This run uses the ASAP7 PDK with modified .lib files. The gates' delay, capacitance and power values were changed, so the results differ from those of the original ASAP7. The other PDK files (.lef, .gds, wire RC) are unchanged.

## src/rtl/fetch_sequencer_pkg.sv

```systemverilog
// Shared types and defaults for the fetch sequencer and its branch-target table.
package fetch_sequencer_pkg;

    typedef enum logic [1:0] {
        ST_IDLE = 2'd0,
        ST_RUN  = 2'd1,
        ST_HALT = 2'd2
    } seq_state_e;

    localparam int PC_W_DEF      = 10;
    localparam int LUT_IDX_W_DEF = 5;
    localparam int START_ADDR    = 0;

endpackage

```

## src/rtl/fetch_sequencer_branch_lut.sv

```systemverilog
// Branch-target table: instruction field -> absolute PC, fixed at elaboration.
module branch_lut
    import fetch_sequencer_pkg::*;
#(
    parameter int PC_W       = PC_W_DEF,
    parameter int LUT_IDX_W  = LUT_IDX_W_DEF,
    parameter int START_ADDR = fetch_sequencer_pkg::START_ADDR
) (
    input  logic [LUT_IDX_W-1:0] lut_idx,
    output logic [PC_W-1:0]      target
);

    always_comb begin
        target = PC_W'(START_ADDR);
        case (lut_idx)
            LUT_IDX_W'(1): target = '1;          // top of memory, exercises PC wrap
            LUT_IDX_W'(2): target = PC_W'(16);
            LUT_IDX_W'(3): target = PC_W'(40);
            LUT_IDX_W'(4): target = PC_W'(100);
            default:       target = PC_W'(START_ADDR);
        endcase
    end

endmodule

```

## src/rtl/fetch_sequencer.sv

```systemverilog
// Program-counter sequencer: steps/branches the PC one instruction per cycle
// from ALU branch outcomes, with run/halt status and a retired-instruction count.
module fetch_sequencer
    import fetch_sequencer_pkg::*;
#(
    parameter int PC_W       = PC_W_DEF,
    parameter int LUT_IDX_W  = LUT_IDX_W_DEF,
    parameter int START_ADDR = fetch_sequencer_pkg::START_ADDR,
    parameter int CNT_W      = 16
) (
    input  logic                 CLK,
    input  logic                 Reset_n,
    input  logic                 start,
    input  logic                 halt_req,
    input  logic                 branch_taken,
    input  logic                 branch_skip,
    input  logic [LUT_IDX_W-1:0] lut_idx,
    output logic [PC_W-1:0]      pc_out,
    output logic                 running,
    output logic                 done,
    output logic [CNT_W-1:0]     instr_count,
    output logic                 seq_err
);

    seq_state_e        state_q, state_d;
    logic [PC_W-1:0]   pc_q, pc_d, target;
    logic [CNT_W-1:0]  cnt_q, cnt_d;
    logic              err_q, err_d;

    branch_lut #(
        .PC_W       (PC_W),
        .LUT_IDX_W  (LUT_IDX_W),
        .START_ADDR (START_ADDR)
    ) u_lut (
        .lut_idx (lut_idx),
        .target  (target)
    );

    always_ff @(posedge CLK or negedge Reset_n) begin
        if (!Reset_n) begin
            state_q <= ST_IDLE;
            pc_q    <= PC_W'(START_ADDR);
            cnt_q   <= '0;
            err_q   <= 1'b0;
        end else begin
            state_q <= state_d;
            pc_q    <= pc_d;
            cnt_q   <= cnt_d;
            err_q   <= err_d;
        end
    end

    always_comb begin
        state_d = state_q;
        pc_d    = pc_q;
        cnt_d   = cnt_q;
        err_d   = err_q;
        case (state_q)
            ST_IDLE, ST_HALT: begin
                if (start) begin
                    state_d = ST_RUN;
                    pc_d    = PC_W'(START_ADDR);
                    cnt_d   = '0;
                    err_d   = 1'b0;
                end
            end
            ST_RUN: begin
                // halt_req counts as a retired instruction too
                if (cnt_q != '1)
                    cnt_d = cnt_q + CNT_W'(1);
                if (branch_taken && branch_skip)
                    err_d = 1'b1;
                if (halt_req)
                    state_d = ST_HALT;
                else if (branch_taken)
                    pc_d = target;
                else if (branch_skip)
                    pc_d = pc_q + PC_W'(2);
                else
                    pc_d = pc_q + PC_W'(1);
            end
            default: state_d = ST_IDLE;
        endcase
    end

    assign pc_out      = pc_q;
    assign running     = (state_q == ST_RUN);
    assign done        = (state_q == ST_HALT);
    assign instr_count = cnt_q;
    assign seq_err     = err_q;

endmodule

```

## config.mk

```make
export PLATFORM = asap7
export DESIGN_NAME = fetch_sequencer
export DESIGN_NICKNAME = d
export VERILOG_FILES = /design/src/rtl/fetch_sequencer_pkg.sv /design/src/rtl/fetch_sequencer_branch_lut.sv /design/src/rtl/fetch_sequencer.sv
export SDC_FILE = /design/constraint.sdc
export NUM_CORES = 1
export LEC_CHECK = 0
export BC_NLDM_LIB_FILES = /design/modified/asap7sc7p5t_AO_RVT_FF_nldm_211120.lib /design/modified/asap7sc7p5t_INVBUF_RVT_FF_nldm_220122.lib /design/modified/asap7sc7p5t_OA_RVT_FF_nldm_211120.lib /design/modified/asap7sc7p5t_SIMPLE_RVT_FF_nldm_211120.lib /design/modified/asap7sc7p5t_SEQ_RVT_FF_nldm_220123.lib
export BUFFER_PORTS_ARGS = -buffer_cell BUFx2_ASAP7_75t_R
export CORE_UTILIZATION = 30
export CORNER = BC
export CTS_BUF_LIST = BUFx8_ASAP7_75t_R
export DETAILED_ROUTE_END_ITERATION = 10
export PLACE_DENSITY = 0.48
export SYNTH_ARGS = -nofsm -noshare
export SYNTH_HDL_FRONTEND = slang
export SYNTH_HIERARCHICAL = 1
export SYNTH_MINIMUM_KEEP_SIZE = 0
export SYNTH_SLANG_ARGS = --single-unit
```

## constraint.sdc

```tcl
# times in ps, capacitances in fF
create_clock -name CLK -period 385 [get_ports CLK]
set_input_delay 38.5 -clock CLK [delete_from_list [all_inputs] [get_ports CLK]]
set_output_delay 38.5 -clock CLK [all_outputs]
set_load 1 [all_outputs]
```

## asap7_excerpts/config.mk

```make
# Excerpt of asap7/config.mk
# A value set with ?= is a default, which the design's own settings replace.
export DONT_USE_CELLS          = *x1p*_ASAP7* *xp*_ASAP7*
export DONT_USE_CELLS          += SDF* ICG*
export IO_PLACER_H             ?= M4
export IO_PLACER_V             ?= M5
export PLACE_DENSITY ?= 0.60
export MIN_ROUTING_LAYER       ?= M2
export MIN_CLK_ROUTING_LAYER   ?= M4
export MAX_ROUTING_LAYER       ?= M7
```

## asap7_excerpts/tech.lef

```lef
# Excerpt of asap7/lef/asap7_tech_1x_201209.lef
LAYER M1
  TYPE ROUTING ;
  DIRECTION VERTICAL ;
  PITCH 0.036 ;
  WIDTH 0.018 ;
END M1
LAYER M2
  TYPE ROUTING ;
  DIRECTION HORIZONTAL ;
  WIDTH 0.018 ;
  PITCH 0.045 0.036 ;
END M2
LAYER M3
  TYPE ROUTING ;
  DIRECTION VERTICAL ;
  PITCH 0.036 ;
  WIDTH 0.018 ;
END M3
LAYER M4
  TYPE ROUTING ;
  DIRECTION HORIZONTAL ;
  PITCH 0.048 ;
  WIDTH 0.024 ;
END M4
LAYER M5
  TYPE ROUTING ;
  DIRECTION VERTICAL ;
  PITCH 0.048 ;
  WIDTH 0.024 ;
END M5
LAYER M6
  TYPE ROUTING ;
  DIRECTION HORIZONTAL ;
  PITCH 0.064 ;
  WIDTH 0.032 ;
END M6
LAYER M7
  TYPE ROUTING ;
  DIRECTION VERTICAL ;
  PITCH 0.064 ;
  WIDTH 0.032 ;
  TYPE ROUTING ;
  DIRECTION VERTICAL ;
END M7
# Excerpt of asap7/lef/asap7sc7p5t_28_R_1x_220121a.lef
SITE asap7sc7p5t
  CLASS CORE ;
  SIZE 0.054 BY 0.270 ;
END asap7sc7p5t
```

## asap7_excerpts/setRC.tcl

```tcl
# Excerpt of asap7/setRC.tcl
# Resistance in kohm and capacitance in fF, per um of wire. Final timing uses extracted values instead.
set_layer_rc -layer M2 -resistance 4.62311E-02 -capacitance 1.84542E-01
set_layer_rc -layer M3 -resistance 3.63251E-02 -capacitance 1.53955E-01
set_layer_rc -layer M4 -resistance 2.03083E-02 -capacitance 1.89434E-01
set_layer_rc -layer M5 -resistance 1.93005E-02 -capacitance 1.71593E-01
set_layer_rc -layer M6 -resistance 1.18619E-02 -capacitance 1.76146E-01
set_layer_rc -layer M7 -resistance 1.25311E-02 -capacitance 1.47030E-01
set_wire_rc -signal -resistance 3.23151E-02 -capacitance 1.73323E-01
set_wire_rc -clock -resistance 5.13971E-02 -capacitance 1.44549E-01
```

## asap7_excerpts/modified/cells.lib

```liberty
/* Modified .lib (not the original ASAP7 values) */
/* Excerpt of the modified library that the flow read. Cells: for some kinds of gate, the type with
   the most total area after synthesis. It also covers part of the worst setup path after layout.
   Delay tables are given for some arcs of that path, cut to the rows and columns near its slews and
   loads. The other tables are samples, cut to their first index points. All files have the units
   and conditions of the first. Other cells, attributes and tables are omitted. */
/* /design/modified/asap7sc7p5t_AO_RVT_FF_nldm_211120.lib (modified) */
library (asap7sc7p5t_AO_RVT_FF_nldm_211120) {
  delay_model : table_lookup;
  capacitive_load_unit (1,ff);
  leakage_power_unit : "1pW";
  time_unit : "1ps";
  voltage_unit : "1V";
  nom_voltage : 0.77;
  lu_table_template (delay_template_7x7_x1) {
    variable_1 : input_net_transition;
    variable_2 : total_output_net_capacitance;
  }
  power_lut_template (power_template_7x7_x1) {
    variable_1 : input_transition_time;
    variable_2 : total_output_net_capacitance;
  }
  cell (AO21x1_ASAP7_75t_R) {
    area : 0.08748;
    leakage_power () {
      value : 50.0292;
    }
    pin (Y) {
      direction : output;
      function : "(A1 * A2) + (B)";
      max_capacitance : 46.08;
      timing () {
        related_pin : "A1";
        timing_sense : positive_unate;
        timing_type : combinational;
        cell_rise (delay_template_7x7_x1) {
          index_1 ("5, 10, 20");
          index_2 ("0.72, 1.44");
          values ( \
            "7.99858, 9.47414", \
            "8.5681, 10.0461", \
            "9.51106, 11.0161" \
          );
        }
      }
      internal_power () {
        related_pin : "B";
        when : "(!A1 * !A2)";
        rise_power (power_template_7x7_x1) {
          index_1 ("5, 10");
          index_2 ("0.72, 1.44");
          values ( \
            "0.0884397, 0.0926003", \
            "0.0841932, 0.0876168" \
          );
        }
      }
    }
    pin (A1) {
      direction : input;
      capacitance : 0.527007;
    }
    pin (A2) {
      direction : input;
      capacitance : 0.539047;
    }
    pin (B) {
      direction : input;
      capacitance : 0.539294;
    }
  }
}
/* /design/modified/asap7sc7p5t_INVBUF_RVT_FF_nldm_220122.lib (modified) */
library (asap7sc7p5t_INVBUF_RVT_FF_nldm_211120) {
  lu_table_template (delay_template_7x7_x1) {
    variable_1 : input_net_transition;
    variable_2 : total_output_net_capacitance;
  }
  power_lut_template (power_template_7x7_x1) {
    variable_1 : input_transition_time;
    variable_2 : total_output_net_capacitance;
  }
  cell (BUFx2_ASAP7_75t_R) {
    area : 0.0729;
    leakage_power () {
      value : 65.2339;
    }
    pin (Y) {
      direction : output;
      function : "A";
      max_capacitance : 92.16;
      timing () {
        related_pin : "A";
        timing_sense : positive_unate;
        timing_type : combinational;
        cell_rise (delay_template_7x7_x1) {
          index_1 ("40, 80");
          index_2 ("1.44, 2.88");
          values ( \
            "21.6504, 24.1114", \
            "26.6281, 29.2256" \
          );
        }
      }
    }
    pin (A) {
      direction : input;
      capacitance : 0.652057;
    }
  }
  cell (INVx1_ASAP7_75t_R) {
    area : 0.04374;
    leakage_power () {
      value : 20.222;
    }
    pin (Y) {
      direction : output;
      function : "!A";
      max_capacitance : 46.08;
      timing () {
        related_pin : "A";
        timing_sense : negative_unate;
        timing_type : combinational;
        cell_rise (delay_template_7x7_x1) {
          index_1 ("10, 20");
          index_2 ("0.72, 1.44");
          values ( \
            "6.87759, 9.12331", \
            "9.03379, 12.0168" \
          );
        }
      }
      internal_power () {
        related_pin : "A";
        rise_power (power_template_7x7_x1) {
          index_1 ("5, 10, 20");
          index_2 ("0.72, 1.44, 2.88");
          values ( \
            "0.142064, 0.146313, 0.149799", \
            "0.136783, 0.13934, 0.141928", \
            "0.138628, 0.139627, 0.14046" \
          );
        }
      }
    }
    pin (A) {
      direction : input;
      capacitance : 0.731576;
    }
  }
}
/* /design/modified/asap7sc7p5t_OA_RVT_FF_nldm_211120.lib (modified) */
library (asap7sc7p5t_OA_RVT_FF_nldm_211120) {
  lu_table_template (delay_template_7x7_x1) {
    variable_1 : input_net_transition;
    variable_2 : total_output_net_capacitance;
  }
  cell (OAI21x1_ASAP7_75t_R) {
    area : 0.11664;
    leakage_power () {
      value : 74.1754;
    }
    pin (Y) {
      direction : output;
      function : "(!A1 * !A2) + (!B)";
      max_capacitance : 46.08;
      timing () {
        related_pin : "A1";
        timing_sense : negative_unate;
        timing_type : combinational;
        cell_rise (delay_template_7x7_x1) {
          index_1 ("5, 10, 20");
          index_2 ("0.72, 1.44, 2.88");
          values ( \
            "6.63297, 8.29983, 11.5249", \
            "7.94268, 9.5834, 12.8183", \
            "10.1285, 12.1578, 15.623" \
          );
        }
      }
    }
    pin (A1) {
      direction : input;
      capacitance : 1.28878;
    }
    pin (A2) {
      direction : input;
      capacitance : 1.12208;
    }
    pin (B) {
      direction : input;
      capacitance : 1.43405;
    }
  }
}
/* /design/modified/asap7sc7p5t_SIMPLE_RVT_FF_nldm_211120.lib (modified) */
library (asap7sc7p5t_SIMPLE_RVT_FF_nldm_250407) {
  lu_table_template (delay_template_7x7) {
    variable_1 : input_net_transition;
    variable_2 : total_output_net_capacitance;
  }
  cell (AND2x2_ASAP7_75t_R) {
    area : 0.08748;
    cell_leakage_power : 80.4228;
    leakage_power () {
      value : 80.4228;
    }
    pin (Y) {
      direction : output;
      function : "(A * B)";
      max_capacitance : 92.16;
      timing () {
        related_pin : "A";
        timing_sense : positive_unate;
        timing_type : combinational;
        cell_rise (delay_template_7x7) {
          index_1 ("10, 20");
          index_2 ("11.52, 23.04");
          values ( \
            "30.3905, 45.7243", \
            "32.1739, 47.51" \
          );
        }
      }
    }
    pin (A) {
      direction : input;
      capacitance : 0.469387;
    }
    pin (B) {
      direction : input;
      capacitance : 0.478919;
    }
  }
  cell (NAND2x1_ASAP7_75t_R) {
    area : 0.08748;
    cell_leakage_power : 43.0835;
    leakage_power () {
      value : 43.0835;
    }
    pin (Y) {
      direction : output;
      function : "(!A) + (!B)";
      max_capacitance : 46.08;
      timing () {
        related_pin : "A";
        timing_sense : negative_unate;
        timing_type : combinational;
        cell_rise (delay_template_7x7) {
          index_1 ("5, 10");
          index_2 ("0.72, 1.44, 2.88");
          values ( \
            "6.1264, 7.70819, 10.7829", \
            "7.42124, 9.01248, 12.1082" \
          );
        }
      }
    }
    pin (A) {
      direction : input;
      capacitance : 1.06819;
    }
    pin (B) {
      direction : input;
      capacitance : 1.06974;
    }
  }
  cell (NOR2x1_ASAP7_75t_R) {
    area : 0.08748;
    cell_leakage_power : 38.992;
    leakage_power () {
      value : 38.992;
    }
    pin (Y) {
      direction : output;
      function : "(!A * !B)";
      max_capacitance : 46.08;
      timing () {
        related_pin : "A";
        timing_sense : negative_unate;
        timing_type : combinational;
        cell_rise (delay_template_7x7) {
          index_1 ("5, 10, 20");
          index_2 ("0.72, 1.44, 2.88");
          values ( \
            "6.17799, 7.89804, 11.2622", \
            "7.28769, 9.06264, 12.4437", \
            "8.71734, 10.8336, 14.5904" \
          );
        }
      }
    }
    pin (A) {
      direction : input;
      capacitance : 0.936918;
    }
    pin (B) {
      direction : input;
      capacitance : 0.949603;
    }
  }
  cell (OR4x1_ASAP7_75t_R) {
    area : 0.10206;
    cell_leakage_power : 80.5823;
    leakage_power () {
      value : 80.5823;
    }
    pin (Y) {
      direction : output;
      function : "(A) + (B) + (C) + (D)";
      max_capacitance : 46.08;
      timing () {
        related_pin : "A";
        timing_sense : positive_unate;
        timing_type : combinational;
        cell_rise (delay_template_7x7) {
          index_1 ("5, 10");
          index_2 ("0.72, 1.44");
          values ( \
            "7.04837, 8.50367", \
            "8.05546, 9.51251" \
          );
        }
      }
    }
    pin (A) {
      direction : input;
      capacitance : 0.499267;
    }
    pin (B) {
      direction : input;
      capacitance : 0.46637;
    }
    pin (C) {
      direction : input;
      capacitance : 0.465374;
    }
    pin (D) {
      direction : input;
      capacitance : 0.479137;
    }
  }
  cell (TIEHIx1_ASAP7_75t_R) {
    area : 0.04374;
    cell_leakage_power : 0.544853;
    leakage_power () {
      value : 0.544853;
    }
    pin (H) {
      direction : output;
      function : "1";
    }
  }
  cell (XNOR2x1_ASAP7_75t_R) {
    area : 0.17496;
    cell_leakage_power : 148.941;
    leakage_power () {
      value : 148.941;
    }
    pin (Y) {
      direction : output;
      function : "(A * B) + (!A * !B)";
      max_capacitance : 46.08;
      timing () {
        related_pin : "A";
        timing_sense : non_unate;
        timing_type : combinational;
        cell_rise (delay_template_7x7) {
          index_1 ("5, 10, 20");
          index_2 ("0.72, 1.44");
          values ( \
            "4.96698, 6.29417", \
            "6.01764, 7.31982", \
            "7.67659, 9.29089" \
          );
        }
      }
    }
    pin (A) {
      direction : input;
      capacitance : 1.5131;
    }
    pin (B) {
      direction : input;
      capacitance : 1.52932;
    }
  }
}
/* /design/modified/asap7sc7p5t_SEQ_RVT_FF_nldm_220123.lib (modified) */
library (asap7sc7p5t_SEQ_RVT_FF_nldm_220123) {
  lu_table_template (delay_template_7x7) {
    variable_1 : input_net_transition;
    variable_2 : total_output_net_capacitance;
  }
  power_lut_template (passive_power_template_7x1) {
    variable_1 : input_transition_time;
  }
  cell (DFFASRHQNx1_ASAP7_75t_R) {
    area : 0.37908;
    leakage_power () {
      value : 108.682;
    }
    pin (QN) {
      direction : output;
      function : "IQN";
      max_capacitance : 46.08;
      timing () {
        related_pin : "CLK";
        timing_sense : non_unate;
        timing_type : rising_edge;
        cell_fall (delay_template_7x7) {
          index_1 ("5, 10, 20");
          index_2 ("1.44, 2.88");
          values ( \
            "31.5437, 36.4701", \
            "32.7428, 37.6697", \
            "34.9236, 39.8573" \
          );
        }
      }
    }
    pin (CLK) {
      direction : input;
      capacitance : 0.437742;
      internal_power () {
        when : "(!D * !RESETN * !SETN * !QN)";
        rise_power (passive_power_template_7x1) {
          index_1 ("5, 10");
          values ( \
            "0.324465, 0.31977" \
          );
        }
      }
    }
    pin (D) {
      direction : input;
      capacitance : 0.542383;
    }
    pin (RESETN) {
      direction : input;
      capacitance : 0.698531;
    }
    pin (SETN) {
      direction : input;
      capacitance : 1.01308;
    }
    ff (IQN,IQNN) {
      clear : "!SETN";
      clocked_on : "CLK";
      next_state : "!D";
      preset : "!RESETN";
    }
  }
}
```

Results with the modified .lib:
After elaboration in Yosys (flattened, before gate mapping)
Index checks and enable logic that the tools add are counted.
- add/subtract/negate cells: 3
- equal/unequal tests: 12
- multiplexer cells: 15
- reductions and logical operators: 8
- operators with widths (cell ; number):
    $mux W10 ; 4
    $pmux W10 S4 ; 1
    $mux W16 ; 2
    $pmux W16 S2 ; 1
    $pmux W10 S2 ; 1
    $add A16 B1 Y16 const B ; 1
    $ne A16 B16 Y1 const B ; 1
    $add A10 B1 Y10 const B ; 1
    $add A10 B2 Y10 const B ; 1
    $eq A5 B2 Y1 const B ; 2
    $reduce_and A3 Y1 ; 3
    $ne A2 B2 Y1 const B ; 3
    $eq A5 B1 Y1 const B ; 1
    $eq A5 B3 Y1 const B ; 1
    $mux W2 ; 2
    $ne A2 B1 Y1 const B ; 2
    $pmux W2 S2 ; 1
    $eq A2 B1 Y1 const B ; 1
    $eq A2 B2 Y1 const B ; 1
    $logic_not A2 Y1 ; 1
    $mux W1 ; 2
    $pmux W1 S2 ; 1
    $reduce_and A2 Y1 ; 1
    $reduce_bool A2 Y1 ; 1
    2 further kinds ; 2
- flip-flop bits (word level): 29
- input port bits: 11
- output and inout port bits: 29
- logic and storage cells: 42

Longest topological paths before layout
- depth in word-level cells: 5
- gate-level depth with buffers: 8
- mapped depth without buffers: 6

Hierarchy
Netlist, hierarchy kept.
- modules (own cells, without submodules) (module ; instances ; cells an instance ; area an instance (sq um) ; sequential area each (sq um)):
    fetch_sequencer ; 1 ; 207 ; 26.754 ; 10.993
    branch_lut ; 1 ; 20 ; 1.793 ; 0.000

Worst setup path before layout
OpenSTA, ideal clock, no wires.
- path kind: reg2reg
- start point: register cnt_q[0] (netlist: instr_count[0])
- end point: register cnt_q[9] (netlist: instr_count[9])
- setup time: 11.9 ps
- arrival: 154.7 ps
- data required time: 373.1 ps
- path slack: 218.4 ps
- stages on the path, launching flop included: 8
- path buffers: 2
- period minus slack after synthesis: 166.6 ps
- cells stage by stage: DFFASRHQNx1 -> OR4x2 -> OR4x1 -> BUFx6f -> OA21x2 -> BUFx6f -> OR3x1 -> OAI21x1
- word-level cells in the longest chain between the ends: 3
- elaborated cells between the ends (all ways): 6
- classes of those cells: 1 x add/sub; 2 x eq/ne; 2 x mux; 1 x reduce/logical
- RTL lines (what ; line ; source):
    start, declared ; fetch_sequencer.sv:27 ; logic [CNT_W-1:0] cnt_q, cnt_d;
    start signal, assigned ; fetch_sequencer.sv:48 ; cnt_q <= cnt_d;
    $add A16 B1 Y16 / $ne A16 B16 Y1 (equally long branches) ; fetch_sequencer.sv:70, fetch_sequencer.sv:69 ;
    $mux W16 / $ne A2 B1 Y1 (equally long branches) ; - ;
    $pmux W16 S2 / $reduce_and A3 Y1 (equally long branches) ; - ;
Parallel ways exist; a longest one is shown, timed or not. The select of a mux whose other input is x is not followed.
A chain may end at the register's enable or synchronous reset.

Worst setup path in the final report
- start point: register state_q[0]
- end point: output running
- word-level cells in the longest chain between the ends: 1
- RTL lines (what ; line ; source):
    start, declared ; fetch_sequencer.sv:25 ; seq_state_e state_q, state_d;
    start signal, assigned ; fetch_sequencer.sv:46 ; state_q <= state_d;
    $eq A2 B1 Y1 ; fetch_sequencer.sv:87 ; assign running = (state_q == ST_RUN);
    end, declared ; fetch_sequencer.sv:19 ; output logic running,
Every way passes these cells.

Use of the excerpt's cells after synthesis
- cells by type (cell type ; number ; area of all instances (sq um)):
    DFFASRHQNx1 ; 29 ; 10.993
    INVx1 ; 43 ; 1.881
    AO21x1 ; 21 ; 1.837
    BUFx2 ; 19 ; 1.385
    OAI21x1 ; 11 ; 1.283
    OR4x1 ; 9 ; 0.919
    NAND2x1 ; 8 ; 0.700
    AND2x2 ; 7 ; 0.612
    NOR2x1 ; 5 ; 0.437
    XNOR2x1 ; 2 ; 0.350
    TIEHIx1 ; 1 ; 0.044
    other types (20) ; 72 ; 8.106
    total ; 227 ; 28.548

Worst setup path after layout, arc by arc
With extracted wires. A load is pins plus wire; the timer also models wire resistance, so a delay can differ from the table's value at that load.
- path kind: reg2out
- launch clock arrival: 36.4 ps
- arcs (cell type ; timing arc ; transitions ; input wire delay (ps) ; input slew (ps) ; fanout ; load capacitance (fF) ; arc delay (ps)):
    DFFASRHQNx1 ; CLK->QN ; rise->fall ; 0.0 ; 9.9 ; 4 ; 2.47 ; 36.1
    INVx1 ; A->Y ; fall->rise ; 0.1 ; 19.6 ; 2 ; 1.09 ; 10.4
    AND2x2 ; A->Y ; rise->rise ; 0.0 ; 12.3 ; 21 ; 16.87 ; 35.7
    BUFx2 ; A->Y ; rise->rise ; 5.3 ; 59.7 ; 1 ; 1.10 ; 23.5
- arrival: 147.7 ps
- data required time: 346.5 ps
- path slack: 198.8 ps

Results with the modified .lib:
==> impl_metrics.json <==
{
  "outcome": "finished, final reports clean",
  "rows": 35,
  "fin_crit_sh_pct": 48.4,
  "cts_resized": 0,
  "final_common_cell": "INVx1",
  "firstDrtPassIters": 2,
  "port-buffer-count": 39,
  "fin_skew_ps": 1.73,
  "die_h_um": 11.8,
  "vias": 2214,
  "ff2ff_path_depth": 5,
  "synth_area_um2": 28.5,
  "synth-main-ff-cell": "DFFASRHQNx1",
  "die_area_um2": 138,
  "dr_wl_m3_um": 260,
  "fmax_ghz": 5.37,
  "syn_inst": 227,
  "start_kind": "flip-flop",
  "crit_family": "flip-flops",
  "grt_pass1_vias": 1975,
  "hold_end": "state_q[1]",
  "ir_drop_mv": 2.39,
  "synth-async-reset-ratio_pct": 100,
  "ys_ff_latch": 29,
  "timing.rr.end": "instr_count[5]",
  "n_antenna_cell": 0,
  "rr_startpoint": "instr_count[2]",
  "clockRootBuffer": "BUFx8",
  "cts_max_level": 2,
  "power-per-cell-area_mw_per_mm2": 9200,
  "nNetsFinal": 291,
  "crit_type": "reg -> out",
  "critical_path.slowest_cell": "DFFASRHQNx1",
  "final_cell_mix": "INVx1 (45), BUFx2 (39), DFFASRHQNx1 (29), TIEHIx1 (29), AO21x1 (21)",
  "hold_path_class": "in -> reg",
  "track_usage_pct": 5.50,
  "synth_top_cell_by_area": "DFFASRHQNx1",
  "final_cells": 351,
  "clk_pin_slew_ps": 10,
  "min_from": "halt_req",
  "finalSetupViolCount": 0,
  "ys.warnings.count": 33,
  "final_antenna_net_count": 0,
  "postSynthAreaPerCell_um2": 0.126,
  "critPathArrivalTime_ps": 148,
  "slowest_delay_ps": 36,
  "grt_max_degree": 30,
  "cts_sinks": 29,
  "avgViaCountPerCell": 6.31,
  "drv_slew": 0,
  "synth_top_area_share_pct": 38.5,
  "period_minus_slack_ps": 186,
  "fillers": 509,
  "hold_slack_ps": 15.4,
  "finalSetupTns_ps": 0,
  "placed_cells": 343,
  "route.m4.wl_um": 50,
  "finalCoreUtilization_pct": 37.0,
  "seq_area_frac_synth_pct": 38.5,
  "gp_congestion": 0.506,
  "clock_latency_ps": 37,
  "slew-limit-headroom_pct": 71.5,
  "end_kind": "output pin",
  "overflow": 0,
  "core-area_um2": 91.9,
  "drive_gt1_share_pct": 26.7,
  "cts_hold_buf": 0,
  "path_buf_inv": 2,
  "avgRoutedWirePerCell_um": 1.74,
  "start_util_pct": 31.1,
  "drt_iter0_drc": 64,
  "cp_cell_sequence": "INVx1 -> AND2x2 -> BUFx2",
  "cts_setup_buffers": 0,
  "ys_types": 31,
  "reg2reg_slack_ps": 207,
  "worstPathMaxFanout": 21,
  "leakage_uw": 0.0122,
  "cts_tree": "done",
  "drcViolationCount": 0,
  "routed.top_layer": "M5",
  "synthTopCellsByArea": "DFFASRHQNx1 (39%), INVx1 (6.6%), AO21x1 (6.4%), AO32x1 (5.7%), BUFx2 (4.9%)",
  "required_ps": 347,
  "drv_cap": 0,
  "ios": 40,
  "total_power_uw": 313,
  "syn_to_final_growth_pct": 19.1,
  "routed_wl_um": 611,
  "tightest_slew_ps": 91.1,
  "hold_violations": 0,
  "hpwl_um": 451,
  "hold_depth": 2,
  "rsz0062_at_grt": "false",
  "wl_m2_um": 277,
  "fp.dieW_um": 11.8,
  "cts_buffers": 5,
  "cts_max_path_buffers": 2,
  "grt_pass1_wl_um": 971
}
## flip-flops by register name, indices dropped and copies added, names as in the netlist
signal	count
instr_count	16
pc_out	10
state_q	2
seq_err	1
## kinds of logic after synthesis
family	after synthesis	synth area share, %
other	1	0.153
buffers and inverters	67	13.1
and+or+nand+nor	57	18.8
DFF	29	38.5
xor gates and xnor gates	3	1.79
AOI/OAI and AO/OA	70	27.6
## report_power, final
| part | internal (uW) | switching (uW) |
|---|---|---|
| Combinational | 41.6 | 63.9 |
| Clock | 64.5 | 40.4 |
| Sequential | 89.4 | 13.0 |
## synth_stat cells (3+ instances only)
master and instances:
AND3x1 7, INVx2 3, OAI22x1 3, OR3x1 10
NOR2x1 5, OAI21x1 11, AO21x1 21, OA21x2 9
OR5x1 3, BUFx2 19, AO32x1 14, NAND2x1 8
AND2x2 7, DFFASRHQNx1 29, OR4x1 9, AO221x1 3
INVx1 43
## metal layers
| layer | vias up | GRT usage, % |
|---|---|---|
| M7 | - | 0 |
| M6 | 0 | 0 |
| M5 | 0 | 1.69 |
| M4 | 23 | 2.10 |
| M3 | 113 | 9.45 |
| M2 | 1222 | 13.9 |
| M1 | 856 | - |
## worst max-delay path by stage
stage	from	end	slack (ps)	cells past startpoint
final	state_q[0]	running	199	3
after global routing	state_q[0]	running	195	3
after floorplan	instr_count[0]	instr_count[9]	218	7
after CTS	state_q[0]	running	200	3
after detailed placement	instr_count[2]	instr_count[5]	212	5
after global placement	instr_count[0]	instr_count[5]	213	5
## area by class of cell
cell class / instances / area (um^2) / share of cell area, %
Multi-Input combinational cell: 130 / 13.8 / 40.5
Inverter: 46 / 2.06 / 6.05
Clock inverter: 3 / 0.146 / 0.429
Tap cell: 70 / 2.04 / 6.00
Tie cell: 29 / 1.27 / 3.73
Timing Repair Buffer: 39 / 2.84 / 8.36
Sequential cell: 29 / 11.0 / 32.3
Clock buffer: 5 / 0.875 / 2.57
## per-stage QoR
| stage | cell area, um^2 | worst slack (ps) |
|---|---|---|
| finish | 34.0 | 199 |
| floorplan | 29.8 | 218 |
| global route | 34.0 | 195 |
| global placement | 33.0 | 213 |
| detailed placement | 33.0 | 212 |
| CTS | 34.0 | 200 |
Power figures use the tool's default switching activity.
